File: src/rtl/armleocpu_csr_exec_pkg.sv
// Shared encodings for the Zicsr execute sequencer: CSR file command codes,
// funct3 operation classes and the sequencer FSM states.
package armleocpu_csr_exec_pkg;

    localparam int CSR_CMD_WIDTH = 4;

    localparam logic [CSR_CMD_WIDTH-1:0] CSR_CMD_NONE       = 4'd0;
    localparam logic [CSR_CMD_WIDTH-1:0] CSR_CMD_READ       = 4'd1;
    localparam logic [CSR_CMD_WIDTH-1:0] CSR_CMD_WRITE      = 4'd2;
    localparam logic [CSR_CMD_WIDTH-1:0] CSR_CMD_READ_WRITE = 4'd3;

    // funct3[1:0] selects the operation; funct3[2] only selects zimm vs rs1.
    localparam logic [1:0] F3_ILLEGAL = 2'b00;
    localparam logic [1:0] F3_RW      = 2'b01;
    localparam logic [1:0] F3_RS      = 2'b10;
    localparam logic [1:0] F3_RC      = 2'b11;

    typedef enum logic [1:0] {
        STATE_IDLE   = 2'd0,
        STATE_ACCESS = 2'd1,
        STATE_WRITE  = 2'd2,
        STATE_RESP   = 2'd3
    } state_t;

endpackage

File: src/rtl/armleocpu_csr_exec.sv
// Splits one Zicsr instruction into READ / WRITE / READ_WRITE commands for the
// CSR file, merges set/clear forms and returns the old value to writeback.
module armleocpu_csr_exec
    import armleocpu_csr_exec_pkg::*;
(
    input  logic                     clk,
    input  logic                     rst,

    input  logic                     req_valid,
    output logic                     req_ready,
    input  logic [2:0]               req_funct3,
    input  logic [11:0]              req_address,
    input  logic [31:0]              req_rs1_data,
    input  logic [4:0]               req_zimm,
    input  logic                     req_rs1_is_x0,
    input  logic                     req_rd_is_x0,

    input  logic                     kill,

    output logic                     rsp_valid,
    input  logic                     rsp_ready,
    output logic [31:0]              rsp_rd_data,
    output logic                     rsp_rd_write,
    output logic                     rsp_invalid,

    output logic [CSR_CMD_WIDTH-1:0] csr_cmd,
    output logic [11:0]              csr_address,
    output logic [31:0]              csr_writedata,
    input  logic [31:0]              csr_readdata,
    input  logic                     csr_invalid
);

    state_t      state;
    state_t      state_next;
    logic [11:0] address;
    logic [1:0]  op;
    logic        rs1_is_x0;
    logic        rd_is_x0;
    logic [31:0] operand;
    logic [31:0] old_value;
    logic        invalid;
    logic        accept;

    assign accept      = (state == STATE_IDLE) && req_valid && !kill;
    assign csr_address = address;

    always_ff @(posedge clk or posedge rst) begin
        if (rst) begin
            state     <= STATE_IDLE;
            address   <= '0;
            op        <= '0;
            rs1_is_x0 <= 1'b0;
            rd_is_x0  <= 1'b0;
            operand   <= '0;
            old_value <= '0;
            invalid   <= 1'b0;
        end else begin
            state <= state_next;
            if (accept) begin
                address   <= req_address;
                op        <= req_funct3[1:0];
                rs1_is_x0 <= req_rs1_is_x0;
                rd_is_x0  <= req_rd_is_x0;
                operand   <= req_funct3[2] ? {27'd0, req_zimm} : req_rs1_data;
                old_value <= '0;
                invalid   <= (req_funct3[1:0] == F3_ILLEGAL);
            end else if (state == STATE_ACCESS && !kill) begin
                old_value <= csr_readdata;
                invalid   <= csr_invalid;
            end else if (state == STATE_WRITE && !kill) begin
                // A read-only CSR only reports itself on the write attempt.
                invalid   <= invalid | csr_invalid;
            end
        end
    end

    always_comb begin
        state_next    = state;
        req_ready     = 1'b0;
        rsp_valid     = 1'b0;
        rsp_rd_data   = '0;
        rsp_rd_write  = 1'b0;
        rsp_invalid   = 1'b0;
        csr_cmd       = CSR_CMD_NONE;
        csr_writedata = '0;
        case (state)
            STATE_IDLE: begin
                req_ready = !kill;
                if (accept) begin
                    state_next = (req_funct3[1:0] == F3_ILLEGAL) ? STATE_RESP : STATE_ACCESS;
                end
            end
            STATE_ACCESS: begin
                if (op == F3_RW) begin
                    csr_cmd       = rd_is_x0 ? CSR_CMD_WRITE : CSR_CMD_READ_WRITE;
                    csr_writedata = operand;
                end else begin
                    csr_cmd = CSR_CMD_READ;
                end
                if (kill) begin
                    csr_cmd    = CSR_CMD_NONE;
                    state_next = STATE_IDLE;
                end else if (csr_invalid || op == F3_RW || rs1_is_x0) begin
                    state_next = STATE_RESP;
                end else begin
                    state_next = STATE_WRITE;
                end
            end
            STATE_WRITE: begin
                csr_cmd       = CSR_CMD_WRITE;
                csr_writedata = (op == F3_RS) ? (old_value | operand) : (old_value & ~operand);
                if (kill) begin
                    csr_cmd    = CSR_CMD_NONE;
                    state_next = STATE_IDLE;
                end else begin
                    state_next = STATE_RESP;
                end
            end
            STATE_RESP: begin
                if (kill) begin
                    state_next = STATE_IDLE;
                end else begin
                    rsp_valid    = 1'b1;
                    rsp_rd_data  = invalid ? 32'd0 : old_value;
                    rsp_rd_write = !invalid && !rd_is_x0;
                    rsp_invalid  = invalid;
                    if (rsp_ready) begin
                        state_next = STATE_IDLE;
                    end
                end
            end
            default: state_next = STATE_IDLE;
        endcase
    end

endmodule

File: config.mk
export PLATFORM = asap7
export DESIGN_NAME = armleocpu_csr_exec
export DESIGN_NICKNAME = d
export VERILOG_FILES = /design/src/rtl/armleocpu_csr_exec_pkg.sv /design/src/rtl/armleocpu_csr_exec.sv
export SDC_FILE = /design/constraint.sdc
export NUM_CORES = 1
export LEC_CHECK = 0
export BUFFER_PORTS_ARGS = -buffer_cell BUFx2_ASAP7_75t_R
export CORE_ASPECT_RATIO = 0.6
export CORE_MARGIN = 1
export CORE_UTILIZATION = 54
export CORNER = WC
export CTS_BUF_LIST = BUFx8_ASAP7_75t_R BUFx16f_ASAP7_75t_R
export DETAILED_ROUTE_END_ITERATION = 8
export PLACE_DENSITY = 0.85
export SYNTH_ARGS = -nofsm -noshare
export SYNTH_HDL_FRONTEND = slang
export SYNTH_SLANG_ARGS = --single-unit
File: constraint.sdc
# times in ps, capacitances in fF
create_clock -name clk -period 940 [get_ports clk]
set_clock_uncertainty 15 [all_clocks]
set_input_delay 0 -clock clk [delete_from_list [all_inputs] [get_ports clk]]
set_output_delay 0 -clock clk [all_outputs]
set_load 2 [all_outputs]
# Word-level counts from Yosys, hierarchy flattened
# Index checks and enable logic that the tools add are counted.
[word_totals]
register_bits = 83
elab_cells = 66
[classes]
n_eq_ne = 7
mux = 32
bitwise = 4
n_reduce_logical = 15
[op_table]
columns = ["operator", "n"]
rows = [
  ["$mux W32", 8],
  ["$pmux W32 S2", 1],
  ["$and A32 B32 Y32", 1],
  ["$not A32 Y32", 1],
  ["$or A32 B32 Y32", 1],
  ["$mux W2", 8],
  ["$mux W1", 12],
  ["$pmux W2 S4", 1],
  ["$pmux W4 S2", 1],
  ["$eq A2 B2 Y1 const B", 3],
  ["$logic_and A1 B1 Y1", 5],
  ["$eq A2 B1 Y1 const B", 2],
  ["$logic_not A2 Y1", 2],
  ["$mux W4", 1],
  ["$logic_not A1 Y1", 3],
  ["$ne A3 B3 Y1 const B", 1],
  ["$reduce_bool A3 Y1", 1],
  ["$logic_or A1 B1 Y1", 2],
  ["$ne A2 B2 Y1 const B", 1],
  ["$reduce_and A2 Y1", 1],
  ["$reduce_bool A2 Y1", 1],
  ["$or A1 B1 Y1", 1],
]

# Logic depth before layout (Yosys ltp)
# Gate-level depths: netlist of the first run.
[logic_depth]
word_depth = 6
ltp_mapped = 7
ltp_nobuf = 4

# Worst setup path before layout of the first run
# Ideal clock, no wire load.
[synth_path]
path_type = "flip-flop to flip-flop"
startpoint = "register state[1]"
endpoint = "register operand[10]"
setup_ps = 39.2
arrival_time_ps = 351.9
slack_ps = 533.9
path_stages_with_launch = 7
n_path_buf = 2
period_less_slack_ps = 406.1
path_cell_list = "DFFASRHQNx1 -> INVx2 -> OR4x2 -> BUFx12f -> BUFx12f -> OR3x1 -> OAI21x1"
[synth_between]
elab_chain_len = 3
[synth_lines]
columns = ["element", "line_no", "rtl"]
rows = [
  ["start: declaration", "armleocpu_csr_exec.sv:33", "state_t state;"],
  ["start signal: assignment", "armleocpu_csr_exec.sv:58", "state <= state_next;"],
  ["$logic_not A2 Y1", "armleocpu_csr_exec.sv:44", "assign accept = (state == STATE_IDLE) && req_valid && !kill;"],
  ["$logic_and A1 B1 Y1 (2 in series)", "armleocpu_csr_exec.sv:44", ""],
  ["end signal: assignment", "armleocpu_csr_exec.sv:64", "operand <= req_funct3[2] ? {27'd0, req_zimm} : req_rs1_data;"],
  ["end: declaration", "armleocpu_csr_exec.sv:39", "logic [31:0] operand;"],
]
# Every way passes these cells.
# A chain may end at the register's enable or synchronous reset.

# Worst setup path in the final report of the first run
[layout_path]
startpoint = "register state[0]"
endpoint = "register operand[25]"
# The elaborated chain is that of the path after synthesis.

==> flow_metrics.py, run 1 <==
metrics = {
    "run_status": {
        "status": "finished, final reports clean",
    },
    "timing": {
        "whs_ps": 3.56,
        "final_hold_viol_count": 0,
        "fmax_mhz": 1620,
        "layout_setup_ws_ps": 324,
        "setup_violations": 0,
        "timing.final.crit_share_pct": 65.5,
        "rsz0062_at_grt": "no",
        "finalSetupTns_ps": 0,
        "slew_headroom_pct": 21.0,
        "maxSlewViolCount": 0,
        "final.min_clock_period_ps": 616,
        "worst_pin_slew_ps": 253,
    },
    "setup_path": {
        "crit_path_start": "state[0]$_DFFE_PP0P_",
        "critical_path_class": "flip-flop to flip-flop",
        "worstPathRequired_ps": 967,
        "crit_fanout": 45,
        "startpoint_type": "flip-flop",
        "r2r-start": "state[0]$_DFFE_PP0P_",
        "setup.worst_path.end_class": "flip-flop",
        "arrival_ps": 643,
    },
    "clocking": {
        "numCtsBuffers": 9,
        "clock_sinks": 83,
        "cts_root_buffer": "BUFx8",
        "cts_resized": 0,
        "insertion_delay_ps": 77,
        "cts_tree": "done",
        "htreeDepth": 3,
        "cts_hold_buf": 156,
        "cts_buffer_depth": 2,
        "cts_setup_buffers": 0,
        "path_clk_slew_ps": 25,
    },
    "synth": {
        "synth_async_sr_flop_share_pct": 100,
        "ys_seq_area_share_pct": 45.0,
        "yosysUniqueCellTypes": 28,
        "syn_avg_cell_area_um2": 0.141,
        "yosys-top-cells-area": "DFFASRHQNx1, OAI21x1, OA21x2, OA211x2, NAND2x1",
        "synth_seq_cells": 83,
        "synthFlopType": "DFFASRHQNx1",
        "synth_top_area_share_pct": 45.0,
        "syn_inst": 496,
        "synth_area_um2": 70.0,
        "synth_top_cell_by_area": "DFFASRHQNx1",
        "synth_warnings": 1,
    },
    "global_routing": {
        "grt-ovfl-total": 0,
        "grt_pass1_vias": 5694,
        "grt.total_usage_pct": 12.4,
        "grt_max_degree": 51,
        "grt_pass1_wl_um": 2840,
    },
    "floorplanning": {
        "ios": 176,
        "coreArea_um2": 126,
        "num_rows": 32,
        "dieHeight_um": 10.8,
        "dieArea_um2": 181,
        "start_util_pct": 55.3,
        "die_x_um": 16.7,
    },
    "route": {
        "wl_per_cell_um": 1.97,
        "first_iter_violations": 200,
        "drtPass1Iterations": 4,
        "vias": 6300,
        "drc_errors": 0,
        "wirelength_um": 1890,
        "postRouteAntennaNets": 0,
        "vias_per_cell": 6.57,
    },
    "hold_path": {
        "hp-class": "input port to flip-flop",
        "min_from": "req_rs1_data[8]",
    },
    "place": {
        "place_hpwl_um": 1200,
        "place_area_um2": 82.1,
        "dp.cells": 757,
        "place_congestion": 0.573,
        "place.port_buffers": 173,
        "pre_cts_ws_ps": 342,
    },
    "final_layout": {
        "final_cells": 959,
        "area_delta_synth_final_pct": 40.0,
        "design_area_um2": 97.9,
        "antenna_cells": 0,
        "final_nets": 982,
        "final_layout_size_suffix_gt1_share_pct": 55.3,
    },
    "power_and_ir_drop": {
        "peakVddDrop_mv": 1.05,
        "p_per_area_mw_per_mm2": 3070,
        "leakage_uw": 1.05,
    },
    "job": {
        "drv_cap": 0,
    },
}
[cells in the final DEF (no fill, tap or decap), types with 2 or more instances in the layout]
master       netlist  layout
AOI21x1            7       7
INVx1             52      51
TIELOx1            1       2
OAI21x1           60      60
BUFx8              0      10
NAND2x1           45      45
BUFx2             34     367
AND3x1             2       2
INVx4              0       2
OR4x2              2       2
INVx2              1       2
OA211x2           38      38
TIEHIx1            1      83
AO21x1             2       2
OA21x2            50      50
OR2x2             14      14
INVx3              0       3
NOR2x1            35      35
OR3x1             28      28
DFFASRHQNx1       83      83
[synth_stat cells (all sizes together), types with 2 or more instances]
master and count:
OR2 14, OA21 50, OAI21 60, AO21 2, NAND2 46, AOI21 7
NOR2 35, DFFASRHQN 83, AND3 2, OR3 29, OR4 2, OA211 38
BUF 68, INV 54
[worst max-delay path, cell delays in order, from the launching register on]
cell and delay (ps):
DFFASRHQNx1 151, INVx5 25, OR4x2 160, BUFx2 126, OR3x1 69, OAI21x1 14
[power breakdown]
group          switching (µW)  total, µW  internal (µW)
Clock                    30.3       60.9           30.5
Sequential               25.9        127            101
Combinational            49.1        112           62.4
[logic make-up (layout without fill, tap and decap cells)]
logic type | after synthesis | after routing | share of synthesized area (%)
and+or+nand+nor | 130 | 130 | 16.5
AOI/OAI and AO/OA | 159 | 159 | 25.5
DFF | 83 | 83 | 45.0
other | 2 | 85 | 0.125
buffers and inverters | 122 | 438 | 13.0
[flip-flops by register name, summed over array words and instances (netlist names)]
signal and cells:
operand 32, state 2, rd_is_x0 1, invalid 1
rs1_is_x0 1, op 2, old_value 32, csr_address 12
[metrics by stage]
stage | util [%] | power, µW
after floorplan | - | 210
after global placement | 65.0 | 224
after detailed placement | 65.0 | 226
after CTS | 75.7 | 296
after global routing | 77.5 | 309
final | 77.5 | 300
[final cells by class]
cell class | count | area [µm²]
Tie cell | 85 | 3.72
Clock inverter | 6 | 0.481
Sequential cell | 83 | 31.5
Tap cell | 64 | 1.87
Clock buffer | 10 | 1.75
Multi-Input combinational cell | 289 | 29.3
Fill cell | 539 | 28.5
Inverter | 54 | 2.48
Timing Repair Buffer | 368 | 26.8
[path summary, 6_finish.rpt]
| kind | endpoint | slack, ps | depth (start not counted) |
|---|---|---|---|
| worst max-delay path | operand[25]$_DFFE_PP0P_ | 324 | 5 |
| worst min-delay path | operand[8]$_DFFE_PP0P_ | 4 | 6 |
| worst max register to register | operand[25]$_DFFE_PP0P_ | 324 | 5 |
| worst min register to register | operand[5]$_DFFE_PP0P_ | 76 | 1 |
| max in group asynchronous | operand[26]$_DFFE_PP0P_ | 671 | 6 |
| min in group asynchronous | old_value[10]$_DFFE_PP0P_ | 31 | 5 |
[metal layers]
layer	GRT usage (%)	wire (µm)	vias up
M1	-	-	2309
M2	27.2	595	3293
M3	24.9	928	599
M4	5.20	286	99
M5	3.50	79	0
M6	0	0	0
M7	0	0	-
(Power assumes the default switching activity.)
==> run 2, diff against run 1 <==
--- a/config.mk
+++ b/config.mk
@@ -8,11 +8,11 @@
 export BUFFER_PORTS_ARGS = -buffer_cell BUFx2_ASAP7_75t_R
 export CORE_ASPECT_RATIO = 0.6
 export CORE_MARGIN = 1
-export CORE_UTILIZATION = 54
+export CORE_UTILIZATION = 48
 export CORNER = WC
 export CTS_BUF_LIST = BUFx8_ASAP7_75t_R BUFx16f_ASAP7_75t_R
 export DETAILED_ROUTE_END_ITERATION = 8
-export PLACE_DENSITY = 0.85
+export PLACE_DENSITY = 0.8
 export SYNTH_ARGS = -nofsm -noshare
 export SYNTH_HDL_FRONTEND = slang
 export SYNTH_SLANG_ARGS = --single-unit
==> constraint.sdc (replaced) <==
# times in ps, capacitances in fF
create_clock -name clk -period 530 [get_ports clk]
set_clock_uncertainty 15 [all_clocks]
set_input_delay 0 -clock clk [delete_from_list [all_inputs] [get_ports clk]]
set_output_delay 0 -clock clk [all_outputs]
set_load 2 [all_outputs]
==> run 2 against run 1 <==
Effect of this change:
- combinational power is 79% higher
- utilization is 8.3 points lower
- count of clock-buffer cells in the layout is 1 lower
- largest cell class unchanged
- largest power group unchanged
==> flow_metrics.py, run 2 (synthesized netlist as in run 1, its figures left out) <==
metrics = {
    "route": {
        "wl_m4_um": 261,
        "vias_per_cell": 6.52,
        "drc_errors": 0,
        "postRouteAntennaNets": 0,
        "top_layer_used": "M6",
        "first_iter_violations": 145,
        "drtPass1Iterations": 4,
        "wl_per_cell_um": 1.85,
        "vias": 6334,
        "wirelength_um": 1800,
        "wl_m3_um": 841,
        "wl_m2_um": 617,
    },
    "run_status": {
        "status": "finished, final reports clean",
    },
    "setup_path": {
        "critical_path_class": "flip-flop to output pin",
        "crit_path_start": "state[1]$_DFFE_PP0P_",
        "setup.worst_path.end_class": "output pin",
        "worstPathRequired_ps": 515,
        "r2r-start": "state[1]$_DFFE_PP0P_",
        "startpoint_type": "flip-flop",
        "crit_fanout": 32,
        "arrival_ps": 491,
    },
    "clocking": {
        "numCtsBuffers": 9,
        "path_clk_slew_ps": 24,
        "cts_root_buffer": "BUFx8",
        "insertion_delay_ps": 76,
        "clock_sinks": 83,
        "cts_buffer_depth": 2,
        "cts_tree": "done",
        "htreeDepth": 3,
    },
    "place": {
        "place.port_buffers": 173,
        "place_hpwl_um": 1210,
        "dp.cells": 765,
        "place_congestion": 0.565,
    },
    "final_layout": {
        "fillers": 707,
        "layout_common_cells": "BUFx2, DFFASRHQNx1, TIEHIx1, OAI21x1, INVx1",
        "area_delta_synth_final_pct": 41.2,
        "multiInputGateArea_um2": 29.3,
        "final_layout_size_suffix_gt1_share_pct": 55.5,
        "antenna_cells": 0,
        "final_nets": 991,
        "final_common_cell": "BUFx2",
        "regArea_um2": 31.5,
        "final_cells": 972,
    },
    "global_routing": {
        "grt-ovfl-total": 0,
        "grt_pass1_vias": 5769,
        "grt.total_usage_pct": 10.8,
        "grt_max_degree": 67,
        "grt_pass1_wl_um": 2780,
    },
    "power_and_ir_drop": {
        "switching_share_pct": 34.9,
        "clkPwrFrac_pct": 18.9,
        "peakVddDrop_mv": 2.07,
        "pwr-share-seq_pct": 42.8,
        "internal_power_uw": 340,
        "leakage_uw": 1.06,
        "p_per_area_mw_per_mm2": 5300,
        "pwr-share-comb_pct": 38.2,
        "p_sw_uw": 183,
    },
    "timing": {
        "rsz0062_at_grt": "no",
        "final.min_clock_period_ps": 506,
        "final_hold_viol_count": 0,
        "maxSlewViolCount": 0,
        "setup_violations": 0,
        "worst_pin_slew_ps": 223,
        "slew_headroom_pct": 30.2,
        "fmax_mhz": 1980,
        "finalSetupTns_ps": 0,
        "timing.final.crit_share_pct": 95.5,
    },
    "floorplanning": {
        "dieHeight_um": 11.4,
        "coreArea_um2": 143,
        "dieArea_um2": 200,
        "start_util_pct": 49.0,
        "die_x_um": 17.6,
        "ios": 176,
        "num_rows": 34,
    },
    "hold_path": {
        "hp-class": "input port to flip-flop",
        "min_from": "req_rs1_data[13]",
    },
    "job": {
        "drv_cap": 0,
    },
}
run 2: changes by cell type in the layout (fill, tap and decap cells not counted):
cell	delta
BUFx8	-1
BUFx3	+5
INVx1	+2
BUFx5	+1
BUFx4	+1
INVx3	-1
INVx2	+1
BUFx6f	+2
INVx6	-1
run 2: per-layer routing:
metal	GRT usage, %	vias to the layer above
M1	-	2327
M2	25.8	3327
M3	20.7	573
M4	3.97	103
M5	2.73	4
M6	0	0
M7	0	-
run 2: critical path, stage by stage, from the launching register on:
cell and delay (ps):
DFFASRHQNx1 118, INVx2 34, OR4x2 79, OAI21x1 15
BUFx4 76, OA21x2 54, BUFx2 33
run 2: timing repair:
action                     4_1_cts  5_1_grt
setup endpoints to repair        1       34
resized for setup                0        1
hold buffers                   158       27
setup buffers                    3        3
hold endpoints to repair       148       73
run 2: layout make-up:
type	instances	area share [%]
clock buffers	9	1.59
repair buffers	377	28.1
multi-input cells	289	29.7
flip-flops and latches	83	31.9
tie cells	85	3.76
inverters	54	2.51
clock inverters	7	0.443
well taps	68	2.01
run 2: worst paths after layout:
check                                            end  slack, ps  depth (start not counted)
max                                 csr_writedata[4]         24                          6
min in group asynchronous  old_value[12]$_DFFE_PP0P_         18                          4
min reg2reg                  operand[27]$_DFFE_PP0P_         76                          1
max reg2reg                   operand[3]$_DFFE_PP0P_         44                          6
max in group asynchronous    operand[31]$_DFFE_PP0P_        330                          5
min                          operand[13]$_DFFE_PP0P_          4                          6
run 2: power groups by stage:
stage	registers [µW]	logic (µW)	clock network, µW
after detailed placement	227	174	0
after floorplan	220	151	0
after global placement	226	171	0
after CTS	224	193	99.5
final	224	200	99.1
after global routing	227	210	103
run 2: stage by stage:
step	hold slack [ps]	utilization, %	area, µm²	total power (µW)	setup slack [ps]
after floorplan	-3.34	-	73.6	372	124
after global placement	27.0	58.0	82.8	397	74.3
after detailed placement	27.5	58.0	82.8	401	61.4
after CTS	-35.9	67.6	96.6	516	6.72
after global routing	4.36	69.2	98.8	541	10.4
final	4.27	69.2	98.8	523	23.8
